<file path="config.mk">
export PLATFORM = ihp-sg13g2
export DESIGN_NAME = multicycle_control_unit_flat
export DESIGN_NICKNAME = d
export VERILOG_FILES = /design/src/rtl/mips_ctrl_pkg.sv /design/src/rtl/multicycle_control_unit_if.sv /design/src/rtl/mc_alu_decoder.sv /design/src/rtl/multicycle_control_unit.sv /design/src/flat_wrapper.sv
export SDC_FILE = /design/constraint.sdc
export NUM_CORES = 1
export LEC_CHECK = 0
export ABC_AREA = 1
export BUFFER_PORTS_ARGS = -buffer_cell sg13g2_buf_4
export CORE_MARGIN = 20
export CORE_UTILIZATION = 24
export CTS_CLUSTER_DIAMETER = 30
export DETAILED_ROUTE_END_ITERATION = 10
export PLACE_DENSITY = 0.44
export SYNTH_ARGS = -nofsm -noshare
export SYNTH_HDL_FRONTEND = slang
export SYNTH_SLANG_ARGS = --single-unit
</file>
<file path="constraint.sdc">
create_clock -name clk -period 1.2 [get_ports clk]
set_input_delay 0.12 -clock clk [delete_from_list [all_inputs] [get_ports clk]]
set_output_delay 0.12 -clock clk [all_outputs]
set_load 0.01 [all_outputs]
</file>
<file path="src/rtl/mips_ctrl_pkg.sv">
// mips_ctrl_pkg: opcode, funct, select and state encodings for the multicycle MIPS control unit
package mips_ctrl_pkg;
  localparam logic [5:0] OP_LW    = 6'b100011;
  localparam logic [5:0] OP_SW    = 6'b101011;
  localparam logic [5:0] OP_RTYPE = 6'b000000;
  localparam logic [5:0] OP_BEQ   = 6'b000100;
  localparam logic [5:0] OP_ADDI  = 6'b001000;
  localparam logic [5:0] OP_J     = 6'b000010;
  localparam logic [5:0] F_ADD = 6'b100000;
  localparam logic [5:0] F_SUB = 6'b100010;
  localparam logic [5:0] F_AND = 6'b100100;
  localparam logic [5:0] F_OR  = 6'b100101;
  localparam logic [5:0] F_SLT = 6'b101010;
  localparam logic [2:0] ALU_ADD = 3'b010;
  localparam logic [2:0] ALU_SUB = 3'b110;
  localparam logic [2:0] ALU_AND = 3'b000;
  localparam logic [2:0] ALU_OR  = 3'b001;
  localparam logic [2:0] ALU_SLT = 3'b111;
  localparam logic [1:0] SRCB_B     = 2'b00;
  localparam logic [1:0] SRCB_4     = 2'b01;
  localparam logic [1:0] SRCB_IMM   = 2'b10;
  localparam logic [1:0] SRCB_IMMSH = 2'b11;
  localparam logic [1:0] PC_ALU    = 2'b00;
  localparam logic [1:0] PC_ALUOUT = 2'b01;
  localparam logic [1:0] PC_JUMP   = 2'b10;
  typedef enum logic [3:0] {
    S_FETCH   = 4'd0,
    S_DECODE  = 4'd1,
    S_MEMADR  = 4'd2,
    S_MEMRD   = 4'd3,
    S_MEMWB   = 4'd4,
    S_MEMWR   = 4'd5,
    S_RTYPEEX = 4'd6,
    S_RTYPEWB = 4'd7,
    S_BEQEX   = 4'd8,
    S_ADDIEX  = 4'd9,
    S_ADDIWB  = 4'd10,
    S_JEX     = 4'd11
  } state_e;
endpackage

</file>
<file path="src/rtl/multicycle_control_unit_if.sv">
// multicycle_control_unit_if: decode inputs and datapath control outputs of the multicycle control unit
interface multicycle_control_unit_if;
  logic [5:0] Op;
  logic [5:0] Funct;
  logic       Zero;
  logic       mem_ready;
  logic       IorD;
  logic       MemWrite;
  logic       IRWrite;
  logic       RegDst;
  logic       MemtoReg;
  logic       RegWrite;
  logic       ALUSrcA;
  logic [1:0] ALUSrcB;
  logic [2:0] ALUControl;
  logic [1:0] PCSrc;
  logic       PCEn;
  logic       instr_done;
  logic       bad_op;
  logic [3:0] state;
  modport master (
    input  Op, Funct, Zero, mem_ready,
    output IorD, MemWrite, IRWrite, RegDst, MemtoReg, RegWrite, ALUSrcA, ALUSrcB,
           ALUControl, PCSrc, PCEn, instr_done, bad_op, state
  );
  modport slave (
    output Op, Funct, Zero, mem_ready,
    input  IorD, MemWrite, IRWrite, RegDst, MemtoReg, RegWrite, ALUSrcA, ALUSrcB,
           ALUControl, PCSrc, PCEn, instr_done, bad_op, state
  );
endinterface

</file>
<file path="src/rtl/mc_alu_decoder.sv">
// mc_alu_decoder: R-type funct to ALUControl, unknown funct falls back to add
module mc_alu_decoder
  import mips_ctrl_pkg::*;
(
  input  logic [5:0] funct_i,
  output logic [2:0] alu_ctrl_o
);
  always_comb
    alu_ctrl_o = funct_i == F_SUB ? ALU_SUB :
                 funct_i == F_AND ? ALU_AND :
                 funct_i == F_OR  ? ALU_OR  :
                 funct_i == F_SLT ? ALU_SLT : ALU_ADD;
endmodule

</file>
<file path="src/rtl/multicycle_control_unit.sv">
// multicycle_control_unit: Moore FSM sequencing a multicycle MIPS datapath with memory-ready waits
module multicycle_control_unit
  import mips_ctrl_pkg::*;
#(
  parameter bit MEM_WAIT_EN = 1'b1
) (
  input logic clk,
  input logic reset,
  multicycle_control_unit_if.master bus
);
  state_e state_q, state_d, cur;
  logic rdy;
  logic [2:0] rtype_alu, alu;
  logic [1:0] src_b, pc_src;
  logic iord, mem_write, ir_write, reg_dst, mem_to_reg, reg_write, src_a, pc_en, done, bad;
  assign rdy = MEM_WAIT_EN ? bus.mem_ready : 1'b1;
  mc_alu_decoder u_alu_dec (.funct_i(bus.Funct), .alu_ctrl_o(rtype_alu));
  always_ff @(posedge clk)
    state_q <= reset ? S_FETCH : state_d;
  // reset shows FETCH selects; enables are masked separately below
  always_comb begin
    cur = reset ? S_FETCH : state_q;
    state_d = S_FETCH;
    iord = 1'b0;
    mem_write = 1'b0;
    ir_write = 1'b0;
    reg_dst = 1'b0;
    mem_to_reg = 1'b0;
    reg_write = 1'b0;
    src_a = 1'b0;
    src_b = SRCB_B;
    alu = ALU_ADD;
    pc_src = PC_ALU;
    pc_en = 1'b0;
    done = 1'b0;
    bad = 1'b0;
    case (cur)
      S_FETCH: begin
        src_b = SRCB_4;
        ir_write = rdy;
        pc_en = rdy;
        state_d = rdy ? S_DECODE : S_FETCH;
      end
      S_DECODE: begin
        src_b = SRCB_IMMSH;
        state_d = (bus.Op == OP_LW || bus.Op == OP_SW) ? S_MEMADR :
                  bus.Op == OP_RTYPE ? S_RTYPEEX :
                  bus.Op == OP_BEQ   ? S_BEQEX   :
                  bus.Op == OP_ADDI  ? S_ADDIEX  :
                  bus.Op == OP_J     ? S_JEX     : S_FETCH;
        bad = state_d == S_FETCH;
      end
      S_MEMADR: begin
        src_a = 1'b1;
        src_b = SRCB_IMM;
        state_d = bus.Op == OP_SW ? S_MEMWR : S_MEMRD;
      end
      S_MEMRD: begin
        iord = 1'b1;
        state_d = rdy ? S_MEMWB : S_MEMRD;
      end
      S_MEMWB: begin
        mem_to_reg = 1'b1;
        reg_write = 1'b1;
        done = 1'b1;
      end
      S_MEMWR: begin
        iord = 1'b1;
        mem_write = 1'b1;
        done = rdy;
        state_d = rdy ? S_FETCH : S_MEMWR;
      end
      S_RTYPEEX: begin
        src_a = 1'b1;
        alu = rtype_alu;
        state_d = S_RTYPEWB;
      end
      S_RTYPEWB: begin
        reg_dst = 1'b1;
        reg_write = 1'b1;
        done = 1'b1;
      end
      S_BEQEX: begin
        src_a = 1'b1;
        alu = ALU_SUB;
        pc_src = PC_ALUOUT;
        pc_en = bus.Zero;
        done = 1'b1;
      end
      S_ADDIEX: begin
        src_a = 1'b1;
        src_b = SRCB_IMM;
        state_d = S_ADDIWB;
      end
      S_ADDIWB: begin
        reg_write = 1'b1;
        done = 1'b1;
      end
      S_JEX: begin
        pc_src = PC_JUMP;
        pc_en = 1'b1;
        done = 1'b1;
      end
      default: state_d = S_FETCH;
    endcase
  end
  assign bus.IorD = iord;
  assign bus.RegDst = reg_dst;
  assign bus.MemtoReg = mem_to_reg;
  assign bus.ALUSrcA = src_a;
  assign bus.ALUSrcB = src_b;
  assign bus.ALUControl = alu;
  assign bus.PCSrc = pc_src;
  assign bus.MemWrite = mem_write & ~reset;
  assign bus.IRWrite = ir_write & ~reset;
  assign bus.RegWrite = reg_write & ~reset;
  assign bus.PCEn = pc_en & ~reset;
  assign bus.instr_done = done & ~reset;
  assign bus.bad_op = bad & ~reset;
  assign bus.state = state_q;
endmodule

</file>
<file path="src/flat_wrapper.sv">
// flat-port wrapper written by rule: the top's interface ports become plain ports
module multicycle_control_unit_flat import mips_ctrl_pkg::*;
#(
  parameter bit MEM_WAIT_EN = 1'b1
)
  (clk, reset, bus_Op, bus_Funct, bus_Zero, bus_mem_ready, bus_IorD, bus_MemWrite, bus_IRWrite, bus_RegDst, bus_MemtoReg, bus_RegWrite, bus_ALUSrcA, bus_ALUSrcB, bus_ALUControl, bus_PCSrc, bus_PCEn, bus_instr_done, bus_bad_op, bus_state);
  multicycle_control_unit_if bus_i ();
  input logic clk;
  input logic reset;
  input wire logic [$bits(bus_i.Op)-1:0] bus_Op;
  input wire logic [$bits(bus_i.Funct)-1:0] bus_Funct;
  input wire logic [$bits(bus_i.Zero)-1:0] bus_Zero;
  input wire logic [$bits(bus_i.mem_ready)-1:0] bus_mem_ready;
  output wire logic [$bits(bus_i.IorD)-1:0] bus_IorD;
  output wire logic [$bits(bus_i.MemWrite)-1:0] bus_MemWrite;
  output wire logic [$bits(bus_i.IRWrite)-1:0] bus_IRWrite;
  output wire logic [$bits(bus_i.RegDst)-1:0] bus_RegDst;
  output wire logic [$bits(bus_i.MemtoReg)-1:0] bus_MemtoReg;
  output wire logic [$bits(bus_i.RegWrite)-1:0] bus_RegWrite;
  output wire logic [$bits(bus_i.ALUSrcA)-1:0] bus_ALUSrcA;
  output wire logic [$bits(bus_i.ALUSrcB)-1:0] bus_ALUSrcB;
  output wire logic [$bits(bus_i.ALUControl)-1:0] bus_ALUControl;
  output wire logic [$bits(bus_i.PCSrc)-1:0] bus_PCSrc;
  output wire logic [$bits(bus_i.PCEn)-1:0] bus_PCEn;
  output wire logic [$bits(bus_i.instr_done)-1:0] bus_instr_done;
  output wire logic [$bits(bus_i.bad_op)-1:0] bus_bad_op;
  output wire logic [$bits(bus_i.state)-1:0] bus_state;
  assign bus_i.Op = bus_Op;
  assign bus_i.Funct = bus_Funct;
  assign bus_i.Zero = bus_Zero;
  assign bus_i.mem_ready = bus_mem_ready;
  assign bus_IorD = bus_i.IorD;
  assign bus_MemWrite = bus_i.MemWrite;
  assign bus_IRWrite = bus_i.IRWrite;
  assign bus_RegDst = bus_i.RegDst;
  assign bus_MemtoReg = bus_i.MemtoReg;
  assign bus_RegWrite = bus_i.RegWrite;
  assign bus_ALUSrcA = bus_i.ALUSrcA;
  assign bus_ALUSrcB = bus_i.ALUSrcB;
  assign bus_ALUControl = bus_i.ALUControl;
  assign bus_PCSrc = bus_i.PCSrc;
  assign bus_PCEn = bus_i.PCEn;
  assign bus_instr_done = bus_i.instr_done;
  assign bus_bad_op = bus_i.bad_op;
  assign bus_state = bus_i.state;
  multicycle_control_unit #(.MEM_WAIT_EN(MEM_WAIT_EN)) u_core (.clk(clk), .reset(reset), .bus(bus_i));
endmodule
</file>
; ---- After elaboration in Yosys (flattened, before gate mapping)
; Index checks and enable logic that the tools add are counted.
[totals]
register_bits = 4
input_bits = 16
out_inout_bits = 21
word_cells = 65
[op_classes]
n_eq_ne = 20
n_mux = 28
bitwise_logic = 7
reduce_logical = 9
[op_table]
columns = cell, n
row1 = equality test 6 bit (second input constant), 6
row2 = one-hot mux 4 bit (7 select lines), 1
row3 = two-way mux 4 bit, 6
row4 = two-way mux 3 bit, 7
row5 = equality test 4 x 3 -> 1 bit (second input constant), 4
row6 = equality test 4 bit (second input constant), 4
row7 = two-way mux 1 bit, 9
row8 = equality test 4 x 2 -> 1 bit (second input constant), 2
row9 = logical NOT 4 bit, 2
row10 = AND 1 bit, 6
row11 = equality test 6 x 2 -> 1 bit (second input constant), 1
row12 = equality test 6 x 3 -> 1 bit (second input constant), 1
row13 = equality test 6 x 4 -> 1 bit (second input constant), 1
row14 = logical NOT 6 bit, 1
row15 = one-hot mux 2 bit (3 select lines), 1
row16 = one-hot mux 3 bit (2 select lines), 1
row17 = OR reduction 5 bit, 1
row18 = equality test 4 x 1 -> 1 bit (second input constant), 1
row19 = one-hot mux 2 bit (2 select lines), 1
row20 = OR reduction 2 bit, 2
row21 = OR reduction 4 bit, 1
row22 = one-hot mux 1 bit (3 select lines), 1
row23 = OR reduction 3 bit, 1
row24 = one-hot mux 1 bit (2 select lines), 1
row25 = 2 further kinds, 2

; ---- Logic depth before layout (Yosys ltp)
[depth]
depth_word = 9
mapped_depth = 9
ltp_nobuf = 8

; ---- Modules after synthesis
; A second synthesis with hierarchy kept.
[unflattened]
hier_cells = 105
hier_area_um2 = 1144.9
[modules_own_cells]
columns = module, instances, cells_each, area_each_um2, seq_area_each_um2
row1 = multicycle_control_unit, 1, 95, 1046.9, 196.0
row2 = mc_alu_decoder, 1, 10, 98.0, 0.0

; ---- Least setup slack after synthesis
; OpenSTA, ideal clock, no wires.
[synth_path]
kind = flip-flop to output port
startpoint = register u_core.state_q[3], in the netlist u_core.bus.state[3]
endpoint = output port bus_instr_done
t_arrival_ns = 0.833
required_time_ns = 1.080
setup_slack_ns = 0.247
path_stages_with_launch = 6
path_buffers = 0
path_cell_list = dfrbpq_1 > nand3b_1 > nor2_1 > a21oi_1 > o21ai_1 > nand2b_1
[synth_between]
elab_chain_len = 5
elab_cells_between_ends = 10
classes_between = eq/ne: 6 / mux: 2 / bitwise: 1 / reduce/logical: 1
[synth_rtl]
columns = item, line_no
row1 = "start, declared", multicycle_control_unit.sv:11  ; state_e state_q, state_d, cur;
row2 = "start signal, assigned", multicycle_control_unit.sv:19  ; state_q <= reset ? S_FETCH : state_d;
row3 = two-way mux 4 bit *, multicycle_control_unit.sv:22  ; cur = reset ? S_FETCH : state_q;
row4 = equality test 4 x 3 -> 1 bit or equality test 4 bit (tied branches), multicycle_control_unit.sv:37  ; case (cur)
row5 = OR reduction 5 bit (no line), -
row6 = one-hot mux 1 bit (2 select lines) *, multicycle_control_unit.sv:37
row7 = AND 1 bit *, multicycle_control_unit.sv:118  ; assign bus.instr_done = done & ~reset;
row8 = "end, declared", flat_wrapper.sv:25  ; output wire logic [$bits(bus_i.instr_done)-1:0] bus_instr_done;
; Mark *: on every way between the ends. The rest lies on a longest branch, timed or not.

; ---- Worst setup path in the final report
[layout_path]
startpoint = register u_core.state_q[2], in the netlist u_core.bus.state[2]
endpoint = output port bus_instr_done
; Same word-level chain as after synthesis.

==> flow_summary.yaml <==
die:
  floorplan.initialDensity: 0.253
  fp.dieW_um: 108
  floorplan.die_area_um2: 11600
  die_h_um: 108
  standard_cell_core_area_um2: 4320
  number_of_placement_rows: 17
  num_tap_cells: 0
  top_level_ports: 37
yosys:
  synth-seq-area-share: 0.179
  ys_top_cells_by_area: "sg13g2_dfrbpq_1 (18%), sg13g2_nor2_1 (15%), sg13g2_nand2_1 (9.3%)"
  mappedNetlistArea_um2: 1090
  flops_latches_synth: 4
  synthDominantCellAreaShare: 0.179
  synth_top_cells_by_count: "sg13g2_nor2_1 (22), sg13g2_inv_1 (15), sg13g2_nand2_1 (14)"
  post-synth-top-area-cell: "sg13g2_dfrbpq_1"
  yosys_warnings: 1
  synth.lib_cells_used.distinct: 22
  dominantRegCellSynth: "sg13g2_dfrbpq_1"
  synthesis.area_per_instance_um2: 10.4
  synthMostInstantiatedCell: "sg13g2_nor2_1"
  netlist_instances: 105
critical_path:
  critPathMaxFanout: 5
  r2r_setup_slack_ns: 0.20
  critical_path.reg2reg.endpoint: "u_core.bus.state[0]"
  startpoint_to_endpoint_class_of_the_critical_path: "flip-flop to output pin"
  timing.critical_path.arrival_ns: 1.04
  r2r-start: "u_core.bus.state[0]"
  crit_path_end_kind: "output pin"
  worst_r2r_path_depth: 7
  start_kind: "flip-flop"
  worst_ep_required_time_ns: 1.08
global_route:
  antenna_found_initial: 0
  grt_overflow_total: 0
  grt_pass1_wl_um: 5160
  groute.layer.metal4.usage: 0
  grt-busiest-layer: "Metal2"
  grt_util_metal3: 0.0647
  global_routing_usage_on_metal2: 0.103
  gr-usage-all-layers: 0.0408
  grt_pass1_vias: 842
  pin_count_of_the_biggest_net_entering_global_routing: 9
place:
  gpl.final_weighted_congestion: 0.496
  port_buffers: 36
  dp_wirelength_um: 2880
  placedInstanceArea_um2: 1640
clock_network:
  htreeDepth: 1
  cts_buffers: 3
  clock_tree.root_cell: "sg13g2_buf_2"
  clkTransAtPathRegs_ns: 0.04
  numClockSinks: 4
  cts-root-to-sink-buffers: 2
  cts_tree: "built"
  clock_latency_reported_for_the_late_side_of_the_worst_skew_pair_ns: 0.14
route:
  final_antenna_net_count: 0
  drt_drc_violations_left: 0
  wirelength_um: 3300
  num_vias: 803
  drt_pre_antenna_iters: 4
  average_wire_length_per_cell_after_detail_routing_um: 20.9
  route.detailed.vias_per_inst: 5.08
  drt-initial-drc-count: 26
layout:
  finish.instance_area_um2: 1730
  area.sequential_um2: 200
  largest_reg_flops: 4
  multi_input_combinational_cell_area_um2: 746
  antennaDiodeCount: 0
  final_nets: 176
  fill_cells: 298
  areaGrowthSynthToFinish_pct: 58.5
  layout-drive-gt1-share: 0.329
sta:
  finalSetupViolCount: 0
  final_critical_path_share_of_the_clock_period: 0.966
  drv_fanout: 0
  clock_skew_ns: 0.00576
  rsz_0062_raised_after_global_routing: "true"
  timing.final.hold_violations: 0
  tns_ns: 0
  max_slew.worst_pin.slew_ns: 0.173
  final-max-slew-violation-count: 0
  timing.final.crit_period_ns: 1.16
  achievable_freq_mhz: 863
  max-slew-margin-rel: 0.931
power_and_ir_drop:
  max-vdd-ir-drop_v: 0.00288
  p_leak_nw: 170
  cellPowerDensity_nw_per_um2: 209
  power_w: 0.000363
min_path:
  min-delay-path-class: "primary input to flip-flop"
  holdCritStartpoint: "bus_Op[2]"
  worst_hold_path.endpoint: "u_core.bus.state[3]"
  cells_on_worst_hold_path: 3
run:
  max-cap-violations: 0
run_status:
  status: "finished clean"
==> routing by layer <==
metal   wire (um)  vias up  part of all wire
Metal5          0        -                 0
Metal2       1780      341              0.54
Metal1          -      446                 -
Metal3       1440       16              0.44
Metal4         79        0             0.024
==> metrics by stage <==
step,hold WS (ns),utilization,setup slack (ns),std cells
finish,0.253,0.402,0.0412,158
CTS,0.247,0.385,0.0128,152
global route,0.258,0.402,-0.0396,158
global placement,0.398,0.379,0.129,149
detailed placement,0.398,0.379,0.112,149
floorplan,0.279,-,0.247,108
==> kinds of logic after synthesis <==
logic type | Yosys count | synth area share
and+or+nand+nor | 68 | 0.532
other | 1 | 0.00663
AOI/OAI and AO/OA | 15 | 0.134
DFF | 4 | 0.179
buffers and inverters | 17 | 0.148
==> what timing repair did <==
item                       in CTS  in global routing
resized for setup               0                  6
hold buffers                    0                  0
setup endpoints to repair       0                  8
setup buffers                   0                  6
==> power breakdown <==
| group | internal (W) | switching (W) | total, W |
|---|---|---|---|
| logic | 0.0000487 | 0.0000425 | 0.0000913 |
| registers | 0.000184 | 0.00000246 | 0.000187 |
| clock network | 0.0000488 | 0.0000366 | 0.0000855 |
==> worst max path at each step <==
stage,start,to,slack [ns]
after global placement,reset,u_core.bus.state[0],0.13
after floorplan,u_core.bus.state[3],bus_instr_done,0.25
final,u_core.bus.state[2],bus_instr_done,0.04
after global routing,u_core.bus.state[2],bus_instr_done,-0.04
after CTS,u_core.bus.state[3],bus_ALUControl[2],0.01
after detailed placement,reset,u_core.bus.state[0],0.11
==> final cells by class <==
type	instances	area share
inverter	16	0.0669
multi-input combinational	83	0.430
sequential	4	0.115
timing repair buffer	48	0.356
clock buffer	3	0.0157
tie	4	0.0167
==> critical path, stage by stage, from the launching register on <==
cell and delay (ns):
sg13g2_dfrbpq_1 0.21, sg13g2_inv_1 0.06, sg13g2_nand3_1 0.14, sg13g2_buf_1 0.12
sg13g2_inv_1 0.04, sg13g2_a21oi_1 0.05, sg13g2_o21ai_1 0.08, sg13g2_nand2b_1 0.11
sg13g2_buf_4 0.09
==> cells in the final DEF (no fill, tap or decap), drive strengths merged <==
| master | n |
|---|---|
| a21o | 1 |
| a21oi | 7 |
| a22oi | 1 |
| and2 | 1 |
| buf | 51 |
| dfrbpq | 4 |
| inv | 16 |
| nand2 | 15 |
| nand2b | 1 |
| nand3 | 9 |
| nand3b | 5 |
| nand4 | 2 |
| nor2 | 24 |
| nor2b | 2 |
| nor3 | 9 |
| o21ai | 6 |
| tiehi | 4 |
Note: power is estimated with default switching activity, not from simulation.
